### src/rtl/io_stream_bridge_if.sv
// CPU I/O request handshake plus host-side TX/RX word streams of the io_stream_bridge.
// The master side is the CPU/host pair; the slave side is the bridge.
interface io_stream_bridge_if #(
  parameter int unsigned AW = 2
);
  logic          io_read;
  logic          io_write;
  logic [15:0]   io_wdata;
  logic [15:0]   io_rdata;
  logic          ioack;
  logic [15:0]   tx_data;
  logic          tx_valid;
  logic          tx_ready;
  logic [15:0]   rx_data;
  logic          rx_valid;
  logic          rx_ready;
  logic [AW:0]   tx_count;
  logic [AW:0]   rx_count;

  modport master (
    output io_read, io_write, io_wdata, tx_ready, rx_data, rx_valid,
    input  io_rdata, ioack, tx_data, tx_valid, rx_ready, tx_count, rx_count
  );

  modport slave (
    input  io_read, io_write, io_wdata, tx_ready, rx_data, rx_valid,
    output io_rdata, ioack, tx_data, tx_valid, rx_ready, tx_count, rx_count
  );
endinterface

### src/rtl/io_stream_bridge.sv
// Peripheral target for the CPU I/O handshake: CPU stores feed a TX FIFO drained by the host,
// host words fill an RX FIFO popped by CPU loads; ioack is withheld while the FIFO cannot serve.
module io_stream_bridge #(
  parameter int unsigned AW = 2
) (
  input logic             clock,
  input logic             reset,
  io_stream_bridge_if.slave bus
);
  localparam int unsigned DW    = 16;
  localparam int unsigned DEPTH = 2 ** AW;
  localparam int unsigned CW    = AW + 1;

  typedef enum logic [1:0] {IDLE, WAIT_TX, WAIT_RX, ACK} state_t;

  state_t          state;
  logic [DW-1:0]   tx_mem [DEPTH];
  logic [DW-1:0]   rx_mem [DEPTH];
  logic [AW-1:0]   tx_wr_ptr, tx_rd_ptr, rx_wr_ptr, rx_rd_ptr;
  logic [CW-1:0]   tx_cnt, rx_cnt;
  logic [DW-1:0]   rdata;
  logic            ack;

  logic tx_full_c, rx_empty_c, tx_push_c, tx_pop_c, rx_push_c, rx_pop_c;

  // FIFO strobes; all gating uses pre-edge counts so a same-edge pop never frees space for a push.
  always_comb begin
    tx_full_c  = (tx_cnt == CW'(DEPTH));
    rx_empty_c = (rx_cnt == '0);
    tx_pop_c   = (tx_cnt != '0) && bus.tx_ready;
    rx_push_c  = (rx_cnt != CW'(DEPTH)) && bus.rx_valid;
    tx_push_c  = 1'b0;
    rx_pop_c   = 1'b0;
    case (state)
      IDLE: begin
        rx_pop_c  = bus.io_read && !rx_empty_c;
        tx_push_c = !bus.io_read && bus.io_write && !tx_full_c;
      end
      WAIT_TX: tx_push_c = bus.io_write && !tx_full_c;
      WAIT_RX: rx_pop_c  = bus.io_read && !rx_empty_c;
      default: ;
    endcase
  end

  // Request/acknowledge FSM with registered ioack and read data.
  always_ff @(posedge clock) begin
    if (!reset) begin
      state <= IDLE;
      ack   <= 1'b0;
      rdata <= '0;
    end else begin
      case (state)
        IDLE: begin
          if (bus.io_read) begin
            if (rx_pop_c) begin
              rdata <= rx_mem[rx_rd_ptr];
              ack   <= 1'b1;
              state <= ACK;
            end else begin
              state <= WAIT_RX;
            end
          end else if (bus.io_write) begin
            if (tx_push_c) begin
              ack   <= 1'b1;
              state <= ACK;
            end else begin
              state <= WAIT_TX;
            end
          end
        end
        WAIT_TX: begin
          if (!bus.io_write) begin
            state <= IDLE;
          end else if (tx_push_c) begin
            ack   <= 1'b1;
            state <= ACK;
          end
        end
        WAIT_RX: begin
          if (!bus.io_read) begin
            state <= IDLE;
          end else if (rx_pop_c) begin
            rdata <= rx_mem[rx_rd_ptr];
            ack   <= 1'b1;
            state <= ACK;
          end
        end
        default: begin
          if (!bus.io_read && !bus.io_write) begin
            ack   <= 1'b0;
            state <= IDLE;
          end
        end
      endcase
    end
  end

  always_ff @(posedge clock) begin
    if (!reset) begin
      tx_wr_ptr <= '0;
      tx_rd_ptr <= '0;
      rx_wr_ptr <= '0;
      rx_rd_ptr <= '0;
      tx_cnt    <= '0;
      rx_cnt    <= '0;
    end else begin
      if (tx_push_c) tx_wr_ptr <= tx_wr_ptr + AW'(1);
      if (tx_pop_c)  tx_rd_ptr <= tx_rd_ptr + AW'(1);
      if (rx_push_c) rx_wr_ptr <= rx_wr_ptr + AW'(1);
      if (rx_pop_c)  rx_rd_ptr <= rx_rd_ptr + AW'(1);
      tx_cnt <= tx_cnt + CW'(tx_push_c) - CW'(tx_pop_c);
      rx_cnt <= rx_cnt + CW'(rx_push_c) - CW'(rx_pop_c);
    end
  end

  // Storage carries no reset; only pointers and counts define validity.
  always_ff @(posedge clock) begin
    if (tx_push_c) tx_mem[tx_wr_ptr] <= bus.io_wdata;
    if (rx_push_c) rx_mem[rx_wr_ptr] <= bus.rx_data;
  end

  assign bus.io_rdata = rdata;
  assign bus.ioack    = ack;
  assign bus.tx_data  = tx_mem[tx_rd_ptr];
  assign bus.tx_valid = (tx_cnt != '0);
  assign bus.rx_ready = (rx_cnt != CW'(DEPTH));
  assign bus.tx_count = tx_cnt;
  assign bus.rx_count = rx_cnt;
endmodule

### src/flat_wrapper.sv
// flat-port wrapper written by rule: the top's interface ports become plain ports
module io_stream_bridge_flat 
#(
  parameter int unsigned AW = 2
)
  (clock, reset, bus_io_read, bus_io_write, bus_io_wdata, bus_tx_ready, bus_rx_data, bus_rx_valid, bus_io_rdata, bus_ioack, bus_tx_data, bus_tx_valid, bus_rx_ready, bus_tx_count, bus_rx_count);
  io_stream_bridge_if #(.AW(AW)) bus_i ();
  input logic clock;
  input logic reset;
  input wire logic [$bits(bus_i.io_read)-1:0] bus_io_read;
  input wire logic [$bits(bus_i.io_write)-1:0] bus_io_write;
  input wire logic [$bits(bus_i.io_wdata)-1:0] bus_io_wdata;
  input wire logic [$bits(bus_i.tx_ready)-1:0] bus_tx_ready;
  input wire logic [$bits(bus_i.rx_data)-1:0] bus_rx_data;
  input wire logic [$bits(bus_i.rx_valid)-1:0] bus_rx_valid;
  output wire logic [$bits(bus_i.io_rdata)-1:0] bus_io_rdata;
  output wire logic [$bits(bus_i.ioack)-1:0] bus_ioack;
  output wire logic [$bits(bus_i.tx_data)-1:0] bus_tx_data;
  output wire logic [$bits(bus_i.tx_valid)-1:0] bus_tx_valid;
  output wire logic [$bits(bus_i.rx_ready)-1:0] bus_rx_ready;
  output wire logic [$bits(bus_i.tx_count)-1:0] bus_tx_count;
  output wire logic [$bits(bus_i.rx_count)-1:0] bus_rx_count;
  assign bus_i.io_read = bus_io_read;
  assign bus_i.io_write = bus_io_write;
  assign bus_i.io_wdata = bus_io_wdata;
  assign bus_i.tx_ready = bus_tx_ready;
  assign bus_i.rx_data = bus_rx_data;
  assign bus_i.rx_valid = bus_rx_valid;
  assign bus_io_rdata = bus_i.io_rdata;
  assign bus_ioack = bus_i.ioack;
  assign bus_tx_data = bus_i.tx_data;
  assign bus_tx_valid = bus_i.tx_valid;
  assign bus_rx_ready = bus_i.rx_ready;
  assign bus_tx_count = bus_i.tx_count;
  assign bus_rx_count = bus_i.rx_count;
  io_stream_bridge #(.AW(AW)) u_core (.clock(clock), .reset(reset), .bus(bus_i));
endmodule
### config.mk
export PLATFORM = asap7
export DESIGN_NAME = io_stream_bridge_flat
export DESIGN_NICKNAME = d
export VERILOG_FILES = /design/src/rtl/io_stream_bridge_if.sv /design/src/rtl/io_stream_bridge.sv /design/src/flat_wrapper.sv
export SDC_FILE = /design/constraint.sdc
export NUM_CORES = 1
export LEC_CHECK = 0
export BUFFER_PORTS_ARGS = -buffer_cell BUFx2_ASAP7_75t_R
export CAP_MARGIN = 20
export CORE_ASPECT_RATIO = 1.5
export CORE_UTILIZATION = 30
export CORNER = TC
export CTS_CLUSTER_DIAMETER = 5
export CTS_CLUSTER_SIZE = 40
export DETAILED_ROUTE_END_ITERATION = 6
export HOLD_SLACK_MARGIN = 8.0
export PLACE_DENSITY = 0.59
export SLEW_MARGIN = 30
export SYNTH_ARGS = -nofsm -noshare
export SYNTH_HDL_FRONTEND = slang
export SYNTH_SLANG_ARGS = --single-unit
### constraint.sdc
# times in ps, capacitances in fF
create_clock -name clock -period 351 [get_ports clock]
set_clock_uncertainty 10 [all_clocks]
set_input_delay 87.75 -clock clock [delete_from_list [all_inputs] [get_ports clock]]
set_output_delay 87.75 -clock clock [all_outputs]
set_load 2 [all_outputs]
==> flow_summary_export.csv, run 1 <==
group,metric,value,unit
status,outcome,"finished, violations left",
status,violations,"negative setup slack",
clocking,clock_path_buffers,2,
timing,clock.fmax,2.66,GHz
global_routing,grt-ovfl-total,0,
critical_path,crit_arrival,278,ps
timing,setup_ws,-24.8,ps
clocking,cts.clk_slew.worst_paths,14,ps
yosys,synth-compound-area-share,25.5,%
yosys,syn_avg_cell_area,0.123,sq um
worst_hold_path,hold_depth,2,
finish,layout_common_cells,"DFFHQNx1 (161), INVx1 (149), AO21x1 (138)",
route,wl_m2,946,um
route,drtIter0Drc,188,
yosys,yosysTopAreaCell,"DFFHQNx1",
route,wl_m4,177,um
route,wl_m3,1.40,mm
clocking,htree_levels,4,
yosys,synth_xor_area_share,1.29,%
placement,dp_hpwl,1.69,mm
yosys,syn-num-nets,955,
timing,min_period,376,ps
yosys,netlist.area_leader.share,42.3,%
floorplan,fp.dieArea,457,sq um
critical_path,cp_max_fo,8,
yosys,synth_area_leaders,"DFFHQNx1 (42%), AO21x1 (11%), INVx1 (5.8%)",
flow_run,drv_cap,0,
route,drt_wl_total,2.59,mm
pwr,peakVddDrop,5.95,mV
floorplan,core,370,sq um
route,vias,7920,
clocking,clockRootBuffer,"BUFx8",
yosys,yosysSeqAreaShare,42.3,%
finish,drive_gt1_share,31.7,%
global_routing,grt_pass1_vias,7441,
yosys,syn_area,112,sq um
clocking,cts_buffers,17,
timing,finalHoldViolCount,0,
yosys,ys_warn_count,1,
route,wl_per_cell,2.23,um
pwr,p_leak,120,nW
global_routing,grt_max_degree,51,
floorplan,rows,87,
route,vias_per_cell,6.80,
floorplan,die_h,25.7,um
route,drtPass1Iterations,3,
floorplan,initial_core_util,30.3,%
critical_path,required,253,ps
finish,antenna_cells,0,
yosys,synthSimpleGateAreaFrac,19.3,%
timing,rsz0062_at_grt,"true",
placement,place_congestion,0.533,
global_routing,grt_pass1_wl,4.03,mm
clocking,cts_tree,"done",
worst_hold_path,min-delay-path-class,"in -> reg",
yosys,ys_ff_latch,163,
yosys,postSynthCellCount,915,
finish,num-nets-final,1017,
yosys,synth_cell_types,30,
global_routing,track_usage,6.97,%
timing,finalSetupViolCount,16,
timing,min_period_over_period,107,%
clocking,postCtsHoldBufs,0,
yosys,synthAdderAreaFrac,0.364,%
clocking,clk_latency,80,ps
clocking,cts_sinks,163,
finish,area_growth_syn_to_layout,15.5,%
critical_path,rr_worst_depth,5,
pwr,finalPower,2.67,mW
timing,drv_slew,0,
finish,fin_util,35.0,%
placement,numPortBuffers,78,
timing,slew_headroom,55.4,%
critical_path,startpoint_type,"register",
route,drc,0,
critical_path,endpoint_kind,"output port",
floorplan,num_io_pins,79,
route,ant_nets,0,
pwr,power_density,20600,nW/um^2
yosys,synth_comb_area_leader,"compound AO/OA/AOI/OAI gates",
floorplan,dieWidth,17.8,um
timing,worst_pin_slew,143,ps
critical_path,critPathKind,"reg -> out",
finish,final_common_cell,"DFFHQNx1",
## metal layers
metal  share of wire, %  global-route usage (%)
M3                   54                    15.7
M6                    0                       0
M7                    0                       0
M5                  2.5                    2.08
M4                  6.8                    2.03
M2                   37                    13.8
## layout make-up
type | count | area (sq um)
Fill cell | 1776 | 241
Multi-Input combinational cell | 528 | 52.2
Sequential cell | 163 | 47.6
Timing Repair Buffer | 116 | 10.9
Inverter | 151 | 6.63
Clock buffer | 25 | 6.42
Tap cell | 174 | 5.07
Clock inverter | 7 | 0.948
## kinds of logic (layout without fill, tap and decap cells)
| kind of cell | after synthesis | count (layout) |
|---|---|---|
| AO/OA/AOI/OAI | 286 | 286 |
| AND/OR/NAND/NOR | 231 | 231 |
| buffers and inverters | 224 | 299 |
| flip-flops | 163 | 163 |
| XOR/XNOR | 9 | 9 |
| adder cells (fa/ha/maj) | 2 | 2 |
## Yosys cell counts
| library cell | number |
|---|---|
| AOI21x1 | 15 |
| XNOR2x2 | 8 |
| OA31x2 | 2 |
| NAND2x2 | 1 |
| BUFx2 | 55 |
| OR2x2 | 5 |
| OR3x2 | 2 |
| INVx1 | 150 |
| AND4x1 | 48 |
| OR4x1 | 21 |
| OA211x2 | 56 |
| AO21x1 | 138 |
| INVx2 | 1 |
| AND3x1 | 54 |
| BUFx6f | 7 |
| BUFx3 | 11 |
| AND3x4 | 1 |
| DFFHQNx1 | 163 |
| NAND2x1 | 55 |
| XOR2x2 | 1 |
| NOR3x1 | 3 |
| AO21x2 | 20 |
| OR3x1 | 6 |
| AND2x2 | 15 |
| OA21x2 | 50 |
| OAI21x1 | 2 |
| AOI211x1 | 1 |
| FAx1 | 2 |
| AO221x1 | 2 |
| NOR2x1 | 20 |
## critical path: stages, from the launching register on
cell,delay (ps)
DFFHQNx2,61
BUFx12f,26
BUFx16f,22
NAND2x1,8
OA211x2,34
AO21x1,24
BUFx3,21
## metrics by stage
step	setup slack, ps	hold slack [ps]	TNS [ps]	area (sq um)	cells
after global routing	-34.6	21.9	-504	130	1164
after detailed placement	20.5	54.7	0	120	1126
after global placement	21.2	54.7	0	120	1126
after CTS	-27.8	21.5	-401	130	1164
after floorplan	2.26	53.3	0	112	915
final	-24.8	25.1	-343	130	1164
## flip-flops by register name (all words and copies together), names as in the netlist, named ones only
signal	cells
u_core.bus.io_rdata	16
u_core.tx_wr_ptr	2
u_core.state	2
u_core.bus.ioack	1
u_core.tx_rd_ptr	2
u_core.bus.rx_count	3
u_core.rx_rd_ptr	2
u_core.bus.tx_count	3
u_core.tx_mem	64
u_core.rx_mem	64
u_core.rx_wr_ptr	2
## power by group
group	internal [mW]	total [mW]	switching, mW
combinational	0.503	0.952	0.449
clock	0.391	0.642	0.251
sequential	0.960	1.08	0.119
total	1.85	2.67	0.819
## path summary, 6_finish.rpt
kind,from,end,slack [ps]
hold / removal,bus_rx_data[9],u_core.rx_mem[3][9],25
hold reg to reg,u_core.rx_mem[2][3],u_core.rx_mem[2][3],55
setup / recovery,register,bus_tx_data[2],-25
setup reg to reg,u_core.bus.rx_count[1],u_core.bus.io_rdata[13],26
## repair_timing
| item | 4_1_cts | 5_1_grt |
|---|---|---|
| setup buffers | 1 | 0 |
| gates cloned | 5 | 0 |
| gates resized for setup | 34 | 1 |
| pin swaps | 4 | 4 |
| setup endpoints to repair | 16 | 17 |
(Power assumes the default switching activity.)
==> inputs of run 2 (changes only) <==
--- a/config.mk
+++ b/config.mk
@@ -5,6 +5,7 @@
 export SDC_FILE = /design/constraint.sdc
 export NUM_CORES = 1
 export LEC_CHECK = 0
+export ABC_AREA = 1
 export BUFFER_PORTS_ARGS = -buffer_cell BUFx2_ASAP7_75t_R
 export CAP_MARGIN = 20
 export CORE_ASPECT_RATIO = 1.5
==> flow_summary_export.csv, run 2 <==
group,metric,value,unit
status,outcome,"finished, violations left",
status,violations,"negative setup slack",
placement,post-place-ws,27.5,ps
timing,setup_ws,-21.2,ps
timing,setup_tns,-196,ps
finish,layout_common_cells,"AO21x1 (163), DFFHQNx1 (163), NAND2x1 (137)",
yosys,yosysSeqAreaShare,44.2,%
timing,finalSetupViolCount,16,
yosys,syn_avg_cell_area,0.132,sq um
timing,drv_slew,0,
clocking,cts_sinks,163,
yosys,synth_cell_types,24,
yosys,postSynthCellCount,814,
route,drc,0,
worst_hold_path,hold_depth,3,
clocking,postCtsHoldBufs,0,
floorplan,num_io_pins,79,
timing,min_period,372,ps
yosys,ys_warn_count,1,
route,drtIter0Drc,62,
timing,worst_pin_slew,184,ps
global_routing,grt_max_degree,34,
yosys,synthSimpleGateAreaFrac,19.6,%
critical_path,required,253,ps
route,wl_m4,145,um
floorplan,fp.dieArea,439,sq um
route,ant_nets,0,
route,vias,6835,
clocking,clk_latency,87,ps
yosys,synth_commonest_cells,"AO21x1 (163), DFFHQNx1 (163), NAND2x1 (137)",
clocking,cts_tree,"done",
global_routing,grt_pass1_vias,6603,
critical_path,startpoint_type,"register",
clocking,clockRootBuffer,"BUFx8",
worst_hold_path,min-delay-path-class,"in -> reg",
timing,finalHoldViolCount,0,
yosys,synth_xor_area_share,0.746,%
finish,num-nets-final,928,
floorplan,initial_core_util,30.4,%
finish,area_growth_syn_to_layout,16.9,%
floorplan,rows,85,
pwr,peakVddDrop,6.80,mV
yosys,syn-num-nets,854,
yosys,syn_area,107,sq um
floorplan,core,353,sq um
finish,antenna_cells,0,
yosys,synthArstFlopShare,0,%
route,drtPass1Iterations,3,
yosys,synthAdderAreaFrac,0.380,%
floorplan,die_h,25.2,um
clocking,cts.clk_slew.worst_paths,15,ps
yosys,yosysTopAreaCell,"DFFHQNx1",
route,drt_wl_total,2.08,mm
flow_run,drv_cap,0,
route,vias_per_cell,6.38,
critical_path,rr_worst_depth,8,
timing,clock.fmax,2.69,GHz
critical_path,endpoint_kind,"output port",
route,wl_m3,1.05,mm
yosys,netlist.area_leader.share,44.2,%
route,wl_per_cell,1.95,um
clocking,htree_levels,4,
yosys,synth_comb_area_leader,"compound AO/OA/AOI/OAI gates",
yosys,synth_ff_type,"DFFHQNx1",
placement,place_congestion,0.518,
pwr,power_density,23500,nW/um^2
yosys,synth-compound-area-share,29.1,%
critical_path,crit_arrival,274,ps
global_routing,grt_pass1_wl,3.32,mm
timing,slew_headroom,42.4,%
yosys,synth_area_leaders,"DFFHQNx1 (44%), AO21x1 (13%), NAND2x1 (11%)",
critical_path,critPathKind,"reg -> out",
finish,drive_gt1_share,25.7,%
clocking,cts_buffers,17,
clocking,clock_path_buffers,2,
timing,rsz0062_at_grt,"true",
floorplan,dieWidth,17.5,um
critical_path,cp_max_fo,32,
global_routing,track_usage,5.94,%
pwr,p_leak,110,nW
clocking,cts_setup_buffers,0,
yosys,ys_ff_latch,163,
placement,dp_hpwl,1.41,mm
timing,min_period_over_period,106,%
global_routing,grt-ovfl-total,0,
route,wl_m2,837,um
placement,numPortBuffers,78,
==> run 2: area by class of cell <==
class	count	area (sq um)
Clock inverter	8	1.52
Multi-Input combinational cell	555	53.4
Inverter	43	1.97
Sequential cell	163	47.5
Tap cell	170	4.96
Timing Repair Buffer	108	9.35
Clock buffer	24	6.90
Fill cell	1698	228
==> run 2: worst paths after layout <==
path,from,end,slack (ps)
setup reg to reg,u_core.bus.rx_count[1],u_core.bus.rx_count[2],44
setup / recovery,register,bus_tx_data[13],-21
hold reg to reg,u_core.tx_mem[3][12],u_core.tx_mem[3][12],41
hold / removal,bus_io_wdata[15],u_core.tx_mem[1][15],18
==> run 2: layer usage <==
metal	track usage, %	share of wire [%]	up-vias
M1	-	-	2830
M2	12.3	40	3751
M3	12.4	50	199
M4	2.43	7.0	55
M5	1.80	2.4	0
M6	0	0	0
M7	0	0	-
==> run 2: critical path, stage by stage (launching register included) <==
cell and delay (ps):
DFFHQNx1 60, BUFx10 37, AO21x1 29, AO21x1 24, NAND2x1 14, BUFx2 23
==> run 2: logic make-up (layout without fill, tap and decap cells) <==
logic type                 after synthesis  count (layout)
AOI/OAI and AO/OA                      315             315
xor gates and xnor gates                 5               5
adders and majority gates                2               2
buffers and inverters                   96             183
DFF                                    163             163
and+or+nand+nor                        233             233
==> run 2: metrics by stage <==
| stage | hold slack (ps) | area (sq um) | power (mW) | instances | utilization, % |
|---|---|---|---|---|---|
| after floorplan | 39.4 | 107 | 2.08 | 814 | - |
| after global placement | 40.5 | 116 | 2.26 | 1037 | 33.0 |
| after detailed placement | 41.0 | 116 | 2.27 | 1037 | 33.0 |
| after CTS | 17.5 | 125 | 2.97 | 1070 | 35.5 |
| after global routing | 16.5 | 126 | 3.06 | 1071 | 35.6 |
| final | 18.5 | 126 | 2.95 | 1071 | 35.6 |
==> run 2: power breakdown <==
part           switching [mW]  total [mW]  internal (mW)  leakage [nW]
combinational           0.505        1.07          0.569          61.6
sequential              0.179        1.18           1.01          36.9
clock                   0.261       0.692          0.431          11.9
==> run 2: timing repair <==
action	in CTS	in global routing
resized for setup	16	16
pin swaps	0	6
setup endpoints to repair	16	16
cloned	1	1
==> inputs of run 3 (changes only) <==
--- a/config.mk
+++ b/config.mk
@@ -9,13 +9,14 @@
 export BUFFER_PORTS_ARGS = -buffer_cell BUFx2_ASAP7_75t_R
 export CAP_MARGIN = 20
 export CORE_ASPECT_RATIO = 1.5
-export CORE_UTILIZATION = 30
+export CORE_UTILIZATION = 54
 export CORNER = TC
 export CTS_CLUSTER_DIAMETER = 5
 export CTS_CLUSTER_SIZE = 40
 export DETAILED_ROUTE_END_ITERATION = 6
 export HOLD_SLACK_MARGIN = 8.0
-export PLACE_DENSITY = 0.59
+export PLACE_DENSITY = 0.87
+export REMOVE_ABC_BUFFERS = 1
 export SLEW_MARGIN = 30
 export SYNTH_ARGS = -nofsm -noshare
 export SYNTH_HDL_FRONTEND = slang
==> flow_summary_export.csv, run 3 (synthesis gave the netlist of run 2 again) <==
group,metric,value,unit
route,drtIter0Drc,130,
global_routing,track_usage,8.84,%
finish,finalNonFillerCells,1029,
finish,antenna_cells,0,
pwr,p_leak,107,nW
worst_hold_path,hold_depth,2,
finish,num-nets-final,930,
critical_path,r2r-start,"u_core.bus.rx_count[1]",
timing,rsz0062_at_grt,"true",
route,drt_wl_total,1.81,mm
route,vias_per_cell,6.67,
pwr,internal-power,1.88,mW
floorplan,num_io_pins,79,
finish,area_growth_syn_to_layout,13.8,%
timing,min_period_over_period,107,%
critical_path,endpoint_kind,"output port",
clocking,cts.clk_slew.worst_paths,17,ps
floorplan,dieWidth,13.5,um
finish,drive_gt1_share,25.9,%
finish,register_area,47.5,sq um
global_routing,grt_pass1_wl,2.97,mm
timing,finalSetupViolCount,16,
pwr,comb_power_share,38.8,%
placement,placed_area,115,sq um
timing,clock.fmax,2.65,GHz
route,wl_m3,1.00,mm
global_routing,grt_pass1_vias,6561,
floorplan,die_h,19.3,um
route,drtPass1Iterations,3,
critical_path,r2r_end,"u_core.bus.rx_count[1]",
floorplan,core,195,sq um
pwr,p_clk_share,18.6,%
placement,dp_hpwl,1.24,mm
pwr,p_sw_share,32.3,%
clocking,cts_buffers,17,
clocking,clock_path_buffers,2,
pwr,p_switching,899,uW
worst_hold_path,min-delay-path-class,"in -> reg",
critical_path,startpoint_type,"register",
timing,min_period,377,ps
floorplan,initial_core_util,55.2,%
floorplan,rows,63,
finish,fin_util,62.8,%
global_routing,grt-ovfl-total,0,
placement,numPortBuffers,78,
critical_path,rr_worst_depth,7,
clocking,cts_tree,"done",
clocking,cts_sinks,163,
timing,finalHoldViolCount,0,
finish,multi_input_comb_area,53.4,sq um
finish,final_area,122,sq um
critical_path,rrSetupSlack,44,ps
pwr,finalPower,2.78,mW
floorplan,fp.dieArea,261,sq um
route,drc,0,
worst_hold_path,hold_end,"u_core.rx_mem[1][13]",
route,wl_m2,614,um
timing,setup_ws,-25.8,ps
pwr,pwr-share-seq,42.5,%
timing,slew_headroom,45.2,%
clocking,clockRootBuffer,"BUFx4",
pwr,peakVddDrop,6.33,mV
critical_path,required,253,ps
placement,placed_cells,991,
placement,post-place-ws,20.0,ps
placement,place_congestion,0.529,
global_routing,grt_max_degree,34,
finish,fill_cells,969,
critical_path,cp_max_fo,32,
finish,layout_common_cells,"AO21x1 (163), DFFHQNx1 (163), NAND2x1 (137)",
pwr,power_density,22800,nW/um^2
route,wl_m4,134,um
route,vias,6867,
worst_hold_path,min_from,"bus_rx_data[13]",
route,ant_nets,0,
status,outcome,"finished, violations left",
route,wl_per_cell,1.76,um
clocking,clk_latency,86,ps
critical_path,crit_arrival,279,ps
clocking,htree_levels,4,
status,violations,"negative setup slack",
timing,drv_slew,0,
flow_run,drv_cap,0,
timing,worst_pin_slew,175,ps
critical_path,critPathKind,"reg -> out",
run 3: changes by cell type in the layout (fill, tap and decap cells not counted):
cell	change
BUFx16f	-16
BUFx10	+15
BUFx3	+6
BUFx2	-3
BUFx4	+1
BUFx4f	+1
BUFx6f	+1
BUFx8	-1
CKINVDCx5p33	-1
INVx2	+1
INVx3	+1
INVx4	-1
INVx5	-1
INVx6	-1
run 3: power by group through the flow:
stage	Clock [mW]	Combinational [mW]	Sequential [mW]
finish	0.519	1.08	1.18
global route	0.539	1.14	1.20
floorplan	0	0.846	1.20
detailed placement	0	1.05	1.20
global placement	0	1.04	1.20
CTS	0.523	1.08	1.19
run 3: layout make-up:
type	count	share of cell area (%)
clock inverter	6	0.858
sequential	163	38.9
multi-input combinational	555	43.7
tap	126	3.00
clock buffer	26	4.10
inverter	43	1.59
timing repair buffer	110	7.89
run 3: metrics by stage:
| step | hold WS [ps] | TNS [ps] |
|---|---|---|
| 2_1_floorplan | 39.4 | -1515 |
| 6_report | 18.6 | -298 |
| 5_1_grt | 14.0 | -449 |
| 3_3_place_gp | 40.5 | 0 |
| 4_1_cts | 17.8 | -273 |
| 3_5_place_dp | 41.1 | 0 |
run 3: timing repair:
item	in CTS	in global routing
setup buffers	3	2
setup endpoints to repair	16	16
gates resized for setup	18	7
cloned	0	1
pin swaps	5	1
hold buffers	0	0
run 3: layer usage:
layer  share of wire [%]  track usage, %  up-vias
M7                     0               0        -
M6                     0               0        0
M5                   3.4            2.86        0
M4                   7.4            2.63       62
M3                    55            20.2      273
M2                    34            17.0     3698
M1                     -               -     2834
run 3: worst max-delay path by stage:
stage	to	slack, ps	depth (start not counted)
4_1_cts	bus_tx_data[12]	-18	6
3_5_place_dp	u_core.bus.rx_count[1]	20	8
3_3_place_gp	u_core.bus.rx_count[2]	30	9
2_1_floorplan	u_core.bus.rx_count[2]	-102	8
5_1_grt	bus_tx_data[1]	-32	6
6_report	bus_tx_data[13]	-26	5
run 3: worst max-delay path: stages, from the launching register on:
cell and delay [ps]:
DFFHQNx1 60, BUFx10 36, AO21x1 29, AO21x1 24
NAND2x1 14, BUFx3 20
